==> src/rtl/keypad_scan.sv <==
// keypad_scan: 4x3 telephone keypad scanner and debouncer.
//
// Drives one active-low row per cycle, samples the active-low columns on the
// following edge and folds each 4-row frame into NONE / KEY(k) / MULTI. A key
// is accepted (or released) only after DEBOUNCE_SCANS consecutive frames
// agree. All FSM and output updates happen on the row-3 sample edge.
//
// Ports:
//   clk        system clock (1 kHz)
//   rst        synchronous, active-high reset
//   key_col    column sense lines, active-low
//   key_row    row drive lines, active-low, exactly one low
//   key_out    one-hot digit 0..9 while accepted as held, else zero
//   key_star   high while '*' is accepted as held
//   key_hash   high while '#' is accepted as held
//   key_pulse  one-cycle strobe when a new key is accepted
module keypad_scan #(
    parameter int unsigned DEBOUNCE_SCANS = 5
) (
    input  logic       clk,
    input  logic       rst,
    input  logic [2:0] key_col,
    output logic [3:0] key_row,
    output logic [9:0] key_out,
    output logic       key_star,
    output logic       key_hash,
    output logic       key_pulse
);

    localparam logic [3:0] DebScans = 4'(DEBOUNCE_SCANS);
    // Key codes 0..9 are digits; '*' and '#' use the two codes above them.
    localparam logic [3:0] CodeStar = 4'd10;
    localparam logic [3:0] CodeHash = 4'd11;

    typedef enum logic [1:0] {
        StIdle,
        StPressWait,
        StHeld,
        StReleaseWait
    } state_e;

    logic [1:0] row_idx_q, row_idx_d;
    logic [1:0] acc_cnt_q, acc_cnt_d;
    logic [3:0] acc_code_q, acc_code_d;
    state_e     state_q, state_d;
    logic [3:0] cand_q, cand_d;
    logic [3:0] cnt_q, cnt_d;
    logic       pulse_q, pulse_d;

    // Per-row sample decode
    logic [2:0] col_low;
    logic [1:0] smp_cnt;
    logic [1:0] smp_col;
    logic [3:0] smp_code;

    // Frame-so-far including the current sample
    logic [2:0] sum_cnt;
    logic [1:0] tot_cnt;
    logic [3:0] tot_code;
    logic       frame_end;
    logic       frame_key;
    logic       frame_match;
    logic       held;

    always_comb begin
        col_low = ~key_col;
        smp_cnt = {1'b0, col_low[0]} + {1'b0, col_low[1]} + {1'b0, col_low[2]};
        // Last low column in left-to-right order; only meaningful when exactly one.
        if (col_low[2]) begin
            smp_col = 2'd2;
        end else if (col_low[1]) begin
            smp_col = 2'd1;
        end else begin
            smp_col = 2'd0;
        end
        if (row_idx_q == 2'd3) begin
            unique case (smp_col)
                2'd0:    smp_code = CodeStar;
                2'd1:    smp_code = 4'd0;
                default: smp_code = CodeHash;
            endcase
        end else begin
            smp_code = 4'(row_idx_q) * 4'd3 + 4'(smp_col) + 4'd1;
        end
    end

    always_comb begin
        sum_cnt     = 3'(acc_cnt_q) + 3'(smp_cnt);
        tot_cnt     = (sum_cnt >= 3'd2) ? 2'd2 : sum_cnt[1:0];
        tot_code    = (smp_cnt != 2'd0) ? smp_code : acc_code_q;
        frame_end   = (row_idx_q == 2'd3);
        frame_key   = (tot_cnt == 2'd1);
        frame_match = frame_key && (tot_code == cand_q);
    end

    // Row counter and frame accumulator
    always_comb begin
        row_idx_d = row_idx_q + 2'd1;
        if (frame_end) begin
            acc_cnt_d  = 2'd0;
            acc_code_d = 4'd0;
        end else begin
            acc_cnt_d  = tot_cnt;
            acc_code_d = tot_code;
        end
    end

    // Debounce FSM, advanced once per frame
    always_comb begin
        state_d = state_q;
        cand_d  = cand_q;
        cnt_d   = cnt_q;
        pulse_d = 1'b0;
        if (frame_end) begin
            case (state_q)
                StIdle: begin
                    if (frame_key) begin
                        cand_d  = tot_code;
                        cnt_d   = 4'd1;
                        state_d = StPressWait;
                    end
                end
                StPressWait: begin
                    if (frame_match) begin
                        if (cnt_q + 4'd1 == DebScans) begin
                            cnt_d   = 4'd0;
                            pulse_d = 1'b1;
                            state_d = StHeld;
                        end else begin
                            cnt_d = cnt_q + 4'd1;
                        end
                    end else begin
                        cnt_d   = 4'd0;
                        state_d = StIdle;
                    end
                end
                StHeld: begin
                    // Any other frame, including a second key, starts a release.
                    if (!frame_match) begin
                        cnt_d   = 4'd1;
                        state_d = StReleaseWait;
                    end
                end
                StReleaseWait: begin
                    if (frame_match) begin
                        cnt_d   = 4'd0;
                        state_d = StHeld;
                    end else if (cnt_q + 4'd1 == DebScans) begin
                        cnt_d   = 4'd0;
                        state_d = StIdle;
                    end else begin
                        cnt_d = cnt_q + 4'd1;
                    end
                end
                default: begin
                    cnt_d   = 4'd0;
                    state_d = StIdle;
                end
            endcase
        end
    end

    always_ff @(posedge clk) begin
        if (rst) begin
            row_idx_q  <= 2'd0;
            acc_cnt_q  <= 2'd0;
            acc_code_q <= 4'd0;
            state_q    <= StIdle;
            cand_q     <= 4'd0;
            cnt_q      <= 4'd0;
            pulse_q    <= 1'b0;
        end else begin
            row_idx_q  <= row_idx_d;
            acc_cnt_q  <= acc_cnt_d;
            acc_code_q <= acc_code_d;
            state_q    <= state_d;
            cand_q     <= cand_d;
            cnt_q      <= cnt_d;
            pulse_q    <= pulse_d;
        end
    end

    // Outputs decode straight from registers so they can only be mutually exclusive.
    always_comb begin
        held      = (state_q == StHeld) || (state_q == StReleaseWait);
        key_row   = ~(4'b0001 << row_idx_q);
        key_out   = 10'd0;
        key_star  = 1'b0;
        key_hash  = 1'b0;
        key_pulse = pulse_q;
        if (held) begin
            if (cand_q < 4'd10) begin
                key_out = 10'd1 << cand_q;
            end
            key_star = (cand_q == CodeStar);
            key_hash = (cand_q == CodeHash);
        end
    end

endmodule

==> config.mk <==
export PLATFORM = ihp-sg13g2
export DESIGN_NAME = keypad_scan
export DESIGN_NICKNAME = d
export VERILOG_FILES = /design/src/rtl/keypad_scan.sv
export SDC_FILE = /design/constraint.sdc
export NUM_CORES = 1
export LEC_CHECK = 0
export BUFFER_PORTS_ARGS = -buffer_cell sg13g2_buf_2
export CORE_MARGIN = 20
export CORE_UTILIZATION = 60
export CTS_BUF_LIST = sg13g2_buf_2
export CTS_CLUSTER_SIZE = 7
export DETAILED_ROUTE_END_ITERATION = 8
export GPL_TIMING_DRIVEN = 1
export PLACE_DENSITY = 0.95
export SYNTH_ARGS = -nofsm -noshare
export SYNTH_HDL_FRONTEND = slang
export SYNTH_SLANG_ARGS = --single-unit
export TNS_END_PERCENT = 1
==> constraint.sdc <==
create_clock -name clk -period 4.49 [get_ports clk]
set_clock_uncertainty 0.05 [all_clocks]
set_input_delay 0.898 -clock clk [delete_from_list [all_inputs] [get_ports clk]]
set_output_delay 0.898 -clock clk [all_outputs]
set_load 0.01 [all_outputs]
==> run metrics, run 1 <==
CTS tree built; Layout Area Growth over Synthesis 10.6%; first-pass GRT wire length slightly below 8000 um; Synth Flop Type dfrbpq_1; Initial Utilization between 60% and 70%; RSZ-0062 raised after global routing false; die area about 11000 sq um; grt ovf 0; Post-DP Area 2760 sq um; total wire length ~4800 um; startpoint types input port; Avg Cell Area, Syn between 10 and 15 sq um; Post-Synthesis Cells ~180; R2R Setup Slk 2840 ps; Crit Reg-Reg Startpoint row_idx_q[0]$_SDFF_PP0_; Filler Cell Count about 180; worst-path maximum fanout 8; Routed Antenna Nets 0; Leakage Power about 84 nW; Hold EP row_idx_q[0]$_SDFF_PP0_; post-route cell area approximately 2800 sq um; Fin Setup TNS 0 ps; Req. time, crit path 4510 ps; Std-Cell Rows 16; min cycle time layout 2200 ps; element type at the critical path end register; fmax roughly 0.45 GHz; CTS root buf buf_2; vias per cell between 6 and 7; # diodes 0; post-synth top area share around 37%; routing usage on Metal2 17.9%; max-fanout violation count 0; commonest cells in the netlist nor2_1, dfrbpq_1, nand2_1, o21ai_1, inv_1; Final nets between 200 and 250; area leader, netlist dfrbpq_1; synth unique cells 29; mux share of post-synthesis cell area under 10%; DRC Markers 0; Rel. slew slack 88.1%; DR WL/cell between 20 and 25 um; clk slew on worst S/H paths 50 ps; pin slew with the least headroom to its limit between 200 and 300 ps; Synth area leaders dfrbpq_1, nor2_1, o21ai_1; CTS H-tree lvls 2; largest family of logic cells by synthesized area simple AND/OR/NAND/NOR gates; Most Used Layer, Global Route Metal2; via count between 1k and 1.5k; n_taps 0; status finished clean; cts-stage hold buffer count 0; r2r worst-path depth 8; pin count of the biggest net entering global routing 9; total track usage between 6 and 7%; antenna violations before repair 0; Detailed Route Iter0 Violations 79; Die Wd around 110 um; I/O pin total 22; post-DP HPWL roughly 3800 um; Syn. warnings 1; CTS Buf Count 5; hold-critical path depth 1; GP Congestion around 0.53; Hold WC Path Type register to register; fraction of final layout cells sized beyond drive strength 1 13.2%; postcts setup bufs 0; XOR/XNOR Fraction of Synth Area 2.29%; final setup fails 0; pwr/cell area between 100 and 150 nW/um^2; HP Start row_idx_q[0]$_SDFF_PP0_; GR Util Metal3 approximately 9%; Crit Path Class input port to register; drt first pass iters 4; Critical Path Start key_col[2]; final core utilization a little under three quarters; post-cts resize count 0; die height approximately 110 um; #FFs+latches synth 19; number of port buffers 21; Clk Latency, worst-skew pair roughly 200 ps; post-synthesis simple-gate area fraction 31.3%; Metal4 Resource Use GR 0%; R2R Path End cnt_q[3]$_SDFFE_PP0P_; Core ar. ~3900 sq um; MaxCap Viol Count 0; Worst VDD drop ~0.00071 V; Seq/Total Area, Yosys between 30% and 40%; top-count cell post-synth nor2_1; post-synthesis compound-gate area fraction between 10% and 20%; worst-case clock buffer depth 2; overall power between 0.3 and 0.4 mW; fin crit share 49.0%; fin. max-slew vios 0; Final Hold Violating Endpoints 0; vias in the first global route 1286; synthesized area 2540 sq um; CTS Sinks 19; Arrival @ worst endpoint about 2200 ps
-- state kept, by name, summed over array words and instances (netlist names) --
name and flops:
cand_q 4, cnt_q 4, state_q 2, row_idx_q 2, acc_cnt_q 2, acc_code_q 4, key_pulse 1
-- layout by cell type, fill, tap and decap left out, types with 7 or more instances in the layout --
cell / count
tiehi: 19
a21oi_1: 7
and2_1: 10
nand2_1: 17
nor3_1: 11
buf_2: 26
nor2_1: 25
o21ai_1: 15
a21o_1: 8
nor2b_1: 8
buf_1: 10
inv_1: 14
dfrbpq_1: 19
-- power breakdown --
group          internal (mW)  total [mW]  switching [mW]
Sequential             0.235       0.237         0.00240
Clock                 0.0228      0.0583          0.0354
Combinational         0.0169      0.0411          0.0241
-- cell families after synthesis --
| group | Yosys count |
|---|---|
| muxes | 5 |
| other | 1 |
| DFF | 19 |
| and+or+nand+nor | 92 |
| AOI/OAI and AO/OA | 38 |
| xor gates and xnor gates | 4 |
| buffers and inverters | 24 |
-- final cells by class --
| type | instances | area, sq um | share of cell area [%] |
|---|---|---|---|
| Timing Repair Buffer | 31 | 263 | 9.37 |
| Tie cell | 19 | 138 | 4.91 |
| Clock buffer | 5 | 45.4 | 1.62 |
| Multi-Input combinational cell | 139 | 1350 | 48.2 |
| Sequential cell | 19 | 931 | 33.2 |
| Clock inverter | 1 | 5.44 | 0.194 |
| Inverter | 13 | 70.8 | 2.52 |
-- routing by layer --
metal	wire length, um	part of all wire, %
Metal3	1990	41
Metal2	2330	49
Metal4	472	9.8
Metal5	6	0.13
-- metrics by stage --
stage | instances | worst slack (ps) | hold slack (ps)
floorplan | 201 | 2440 | 236
CTS | 227 | 2310 | 220
finish | 227 | 2290 | 215
global placement | 221 | 2150 | 202
global route | 227 | 2190 | 241
detailed placement | 221 | 2130 | 205
-- worst max path at each step --
stage	endpoint	slack [ps]	depth (start not counted)
2_1_floorplan	state_q[0]$_SDFFE_PP0P_	2440	9
3_3_place_gp	state_q[0]$_SDFFE_PP0P_	2150	9
3_5_place_dp	cnt_q[3]$_SDFFE_PP0P_	2130	9
4_1_cts	cnt_q[3]$_SDFFE_PP0P_	2310	9
5_1_grt	cnt_q[1]$_SDFFE_PP0P_	2190	9
6_report	cnt_q[3]$_SDFFE_PP0P_	2290	9
-- critical path, stage by stage --
cell and delay, ps:
buf_2 70, buf_1 150, o21ai_1 80, a221oi_1 270, xnor2_1 130, nor3_1 150
and2_1 190, xnor2_1 170, o21ai_1 100
Note: power is estimated with default switching activity, not from simulation.
==> run 2, diff against run 1 <==
CORE_UTILIZATION = 59   (was 60)
PLACE_DENSITY = 0.94   (was 0.95)
clock period = 2.25 ns   (was 4.49 ns; I/O delays follow)
==> run 2 against run 1 <==
Critical endpoint is now state_q[0]$_SDFFE_PP0P_. Clock power rose by 110%. Global-route usage is 0.31 points lower. Die area increased by 1.0%. Wire length decreased by 5.6%. Utilization is 0.53 points lower. Via count decreased by 6.4%. Largest cell class unchanged. Combinational power rose by 95%.
==> run metrics, run 2 (synthesized netlist as in run 1, its figures left out) <==
status finished clean; worst-path maximum fanout 8; post-route cell area 2810 sq um; HP Start row_idx_q[0]$_SDFF_PP0_; fraction of final layout cells sized beyond drive strength 1 between 10% and 20%; hold-critical path depth 1; DR WL Metal3 between 1500 and 2000 um; CTS H-tree lvls 2; pin count of the biggest net entering global routing 9; pin slew with the least headroom to its limit about 310 ps; fin crit share between 70% and 80%; Die Wd around 110 um; RSZ-0062 raised after global routing false; antenna violations before repair 0; Routed Antenna Nets 0; pwr/cell area 240 nW/um^2; number of port buffers 21; Core ar. approximately 3900 sq um; vias in the first global route ~1.3k; post-cts resize count 0; postcts setup bufs 0; Metal4 Resource Use GR less than 1%; R2R Path End state_q[0]$_SDFFE_PP0P_; wl on Metal2 roughly 2400 um; DR WL/cell 19.9 um; R2R Setup Slk ~580 ps; Most Used Layer, Global Route Metal2; CTS tree built; Layout Area Growth over Synthesis 10.6%; Crit Reg-Reg Startpoint row_idx_q[0]$_SDFF_PP0_; post-DP HPWL 3480 um; Fin Setup TNS 0 ps; final setup fails 0; CP Depth 9; Filler Cell Count 197; max incr delay on CP 290 ps; Leakage Power approximately 83 nW; Rel. slew slack 87.7%; max-fanout violation count 0; element type at the critical path end register; grt ovf 0; FF+latch area 931 sq um; Req. time, crit path roughly 2300 ps; CP cell instances buf_2 > buf_1 > nor2b_1 > a221oi_1 > xnor2_1 > nor3_1 > and2_1 > mux2_2 > a21oi_1; worst hold slack 281 ps; r2r worst-path depth 8; Initial Utilization 64.3%; die height about 110 um; CP max-delay cell a221oi_1; Final nets about 230; Hold EP row_idx_q[0]$_SDFF_PP0_; CTS root buf buf_2; startpoint types input port; CTS Sinks 19; cts-stage hold buffer count 0; Detailed Route Iter0 Violations 73; vias per cell around 5.7; Worst VDD drop ~0.0036 V; CTS Buf Count 5; overall power 0.675 mW; MaxCap Viol Count 0; Std-Cell Rows 16; Post-DP Area around 2800 sq um; total wire length approximately 4500 um; Metal4 routed WL roughly 130 um; WP buf/inv 2; fmax ~0.57 GHz; Arrival @ worst endpoint ~1800 ps; Crit Path Class input port to register; fin. max-slew vios 0; n_taps 0; GP Congestion 0.492; DRC Markers 0; min cycle time layout ~1800 ps; I/O pin total 22; commonest non-fill, non-tap cell in the layout buf_2; first-pass GRT wire length 7420 um; Clk Latency, worst-skew pair 200 ps; worst-case clock buffer depth 2; drt first pass iters 4; routing usage on Metal2 between 10% and 20%; post-route setup slack 493 ps; CP top delay family simple AND/OR/NAND/NOR gates; die area 11100 sq um; # diodes 0; commonest cells after routing, fill and taps aside buf_2, nor2_1, dfrbpq_1, tiehi, nand2_1; total track usage 6.08%; GR Util Metal3 8.76%; Final Hold Violating Endpoints 0; pre-CTS setup slack about 330 ps; Hold WC Path Type register to register; multi-input logic area 1350 sq um; clk slew on worst S/H paths 60 ps; Largest regs acc_code_q: 4 flops, cand_q: 4 flops, cnt_q: 4 flops; via count about 1.3k
==> run 2: cell counts in the layout (fill, tap and decap cells not counted) <==
Identical to the previous run, type by type.
==> run 2: how the worst max path moves through the flow <==
stage,from,slack (ps),endpoint
after CTS,key_col[1],530,cnt_q[1]$_SDFFE_PP0P_
after global placement,key_col[1],350,state_q[0]$_SDFFE_PP0P_
after floorplan,key_col[1],650,state_q[0]$_SDFFE_PP0P_
final,key_col[0],490,state_q[0]$_SDFFE_PP0P_
after global routing,key_col[1],370,cnt_q[1]$_SDFFE_PP0P_
after detailed placement,key_col[1],330,cnt_q[1]$_SDFFE_PP0P_
==> run 2: stage by stage <==
| stage | utilization (%) | instances |
|---|---|---|
| 2_1_floorplan | - | 201 |
| 3_3_place_gp | 69.8 | 221 |
| 3_5_place_dp | 69.8 | 221 |
| 4_1_cts | 71.1 | 227 |
| 5_1_grt | 71.1 | 227 |
| 6_report | 71.1 | 227 |
==> run 2: power breakdown <==
group          switching [mW]  total [mW]  internal, mW
registers             0.00552       0.474         0.468
logic                  0.0461      0.0800        0.0338
clock network          0.0753       0.121        0.0456
==> run 2: metal layers <==
metal | part of all wire (%) | vias to the layer above
Metal1 | - | 700
Metal2 | 53 | 571
Metal5 | 0 | -
Metal3 | 44 | 25
Metal4 | 2.8 | 0
==> run 2: cell type report <==
type	instances	area share [%]
Clock buffer	5	1.62
Clock inverter	1	0.194
Inverter	13	2.52
Multi-Input combinational cell	139	48.2
Sequential cell	19	33.2
Tie cell	19	4.91
Timing Repair Buffer	31	9.37
==> run 3, diff against run 2 <==
ABC_AREA = 1   (was unset)
clock period = 1.8 ns   (was 2.25 ns; I/O delays follow)
==> run 3 against run 2 <==
Worst hold slack gained 9.0 ps. Sequential share of layout area shrank 0.064 points. Global-route usage shrank 0.098 points.
==> run metrics, run 3 <==
# diodes 0; fmax 0.650 GHz; Detailed Route Iter0 Violations just under 90; Seq/Total Area, Yosys a little under two fifths; Core ar. 3860 sq um; Post-Synthesis Cells around 190; Final nets approximately 240; Clock power frac between 10% and 20%; area leader, netlist dfrbpq_1; CP cell instances nand2_2 > inv_2 > nand2_1 > nand2_1 > a21oi_1 > nand2_1 > nand2_1 > nor2_2 > nand3_1 > nand2_2 > nand2_2 > nand2_1 > nand2_1 > nor2_2; Clk Latency, worst-skew pair around 200 ps; GP Congestion between 0.5 and 0.6; Worst VDD drop 0.00227 V; logic gate share of total power between 10% and 20%; antenna violations before repair 0; n_taps 0; DRC Markers 0; CTS root buf buf_2; worst-path maximum fanout 7; #FFs+latches synth 19; status finished clean; commonest cells in the netlist nand2_1, dfrbpq_1, nor3_1, nand3_1, nor2_1; Req. time, crit path between 1500 and 2000 ps; max incr delay on CP ~270 ps; CTS tree built; CTS H-tree lvls 2; CTS Buf Count 5; drt first pass iters 4; Hold WC Path Type register to register; DR WL/cell between 15 and 20 um; CTS Sinks 19; final setup fails 0; pwr/cell area 303 nW/um^2; top-count cell post-synth nand2_1; WP buf/inv 1; RSZ-0062 raised after global routing false; CP top delay family simple AND/OR/NAND/NOR gates; Synth area leaders dfrbpq_1, nand2_1, nor3_1; synth unique cells 27; Syn. warnings 1; grt ovf 0; Leakage Power ~80 nW; Crit Path Class register to register; overall power around 0.85 mW; post-cts resize count 0; Largest regs acc_code_q: 4 flops, cand_q: 4 flops, cnt_q: 4 flops; I/O pin total 22; postcts setup bufs 0; commonest cells after routing, fill and taps aside nand2_1, buf_2, dfrbpq_1, tiehi, nor3_1; fin. max-slew vios 0; fin crit share roughly 85%; total track usage under 10%; post-DP HPWL ~3500 um; min cycle time layout around 1500 ps; max-fanout violation count 0; clk slew on worst S/H paths about 60 ps; pin count of the biggest net entering global routing 8; Arrival @ worst endpoint around 1600 ps; switch share between 10% and 20%; worst-case clock buffer depth 2; first-pass GRT wire length between 7000 and 8000 um; post-synth top area share 38.3%; cts-stage hold buffer count 0; Avg Cell Area, Syn roughly 13 sq um; total wire length 4280 um; CP max-delay cell dfrbpq_1; die height between 100 and 150 um; die area about 11000 sq um; Psw between 0.15 and 0.2 mW; critical path's most frequent cell nand2_1; Int Pwr approximately 0.68 mW; Layout Area Growth over Synthesis 15.8%; Synth Flop Type dfrbpq_1; Initial Utilization between 60 and 70%; Fin Setup TNS 0 ps; commonest non-fill, non-tap cell in the layout nand2_1; number of port buffers 21; vias in the first global route ~1.3k; via count 1273; Reg power frac between 60% and 70%; Routed Antenna Nets 0; element type at the critical path end register; MaxCap Viol Count 0; pin slew with the least headroom to its limit between 200 and 250 ps; synthesized area roughly 2400 sq um; startpoint types register; Die Wd between 100 and 150 um; Std-Cell Rows 16; fraction of final layout cells sized beyond drive strength 1 26.8%; Final Hold Violating Endpoints 0; Rel. slew slack about 92%; vias per cell 5.42
==> run 3: area by class of cell <==
cell class	instances	area, sq um
clock inverters	1	5.44
tie cells	19	138
clock buffers	5	45.4
fillers	185	1050
multi-input cells	144	1330
repair buffers	25	220
inverters	22	142
flip-flops and latches	19	931
==> run 3: metal layers <==
layer,wire length (um),up-vias,GRT usage (%),share of wire (%)
Metal1,-,694,-,-
Metal3,1980,23,9.42,46
Metal2,2170,556,15.3,51
Metal5,0,-,0,0
Metal4,132,0,0,3.1
==> run 3: worst paths after layout <==
| check | start | endpoint | slack, ps | cells after the start |
|---|---|---|---|---|
| max | row_idx_q[0]$_SDFF_PP0_ | cnt_q[2]$_SDFFE_PP0P_ | 260 | 14 |
| min | cnt_q[3]$_SDFFE_PP0P_ | cnt_q[3]$_SDFFE_PP0P_ | 290 | 2 |
| max reg2reg | row_idx_q[0]$_SDFF_PP0_ | cnt_q[2]$_SDFFE_PP0P_ | 260 | 14 |
| min reg2reg | cnt_q[3]$_SDFFE_PP0P_ | cnt_q[3]$_SDFFE_PP0P_ | 290 | 2 |
==> run 3: worst register-to-register path, delay by kind of cell, from the launching register on <==
family          cells  stage delay [ps]
simple gates       12              950
compound gates      1              110
flops               1              270
buf+inv             1               50
==> run 3: power groups by stage <==
stage / registers (mW) / logic [mW] / clock network, mW
2_1_floorplan: 0.601 / 0.0805 / 0
3_3_place_gp: 0.604 / 0.105 / 0
3_5_place_dp: 0.604 / 0.108 / 0
4_1_cts: 0.594 / 0.108 / 0.153
5_1_grt: 0.594 / 0.123 / 0.170
6_report: 0.594 / 0.108 / 0.150
==> run 3: cell families (layout without fill, tap and decap cells) <==
logic type	after synthesis	after routing	synth area share [%]
AND/OR/NAND/NOR	119	119	44.2
AO/OA/AOI/OAI	20	20	7.70
buffers and inverters	24	53	6.50
other	1	19	0.299
flip-flops	19	19	38.3
XOR/XNOR	5	5	2.99
==> run 3: metrics by stage <==
step                      worst slack, ps  util [%]  hold slack [ps]  instances  cell area, sq um
after floorplan                       372         -              237        206              2560
after global placement                144      71.5              266        229              2760
after detailed placement              100      71.5              267        229              2760
after CTS                             275      72.8              285        235              2810
after global routing                  114      72.8              277        235              2810
final                                 261      72.8              290        235              2810
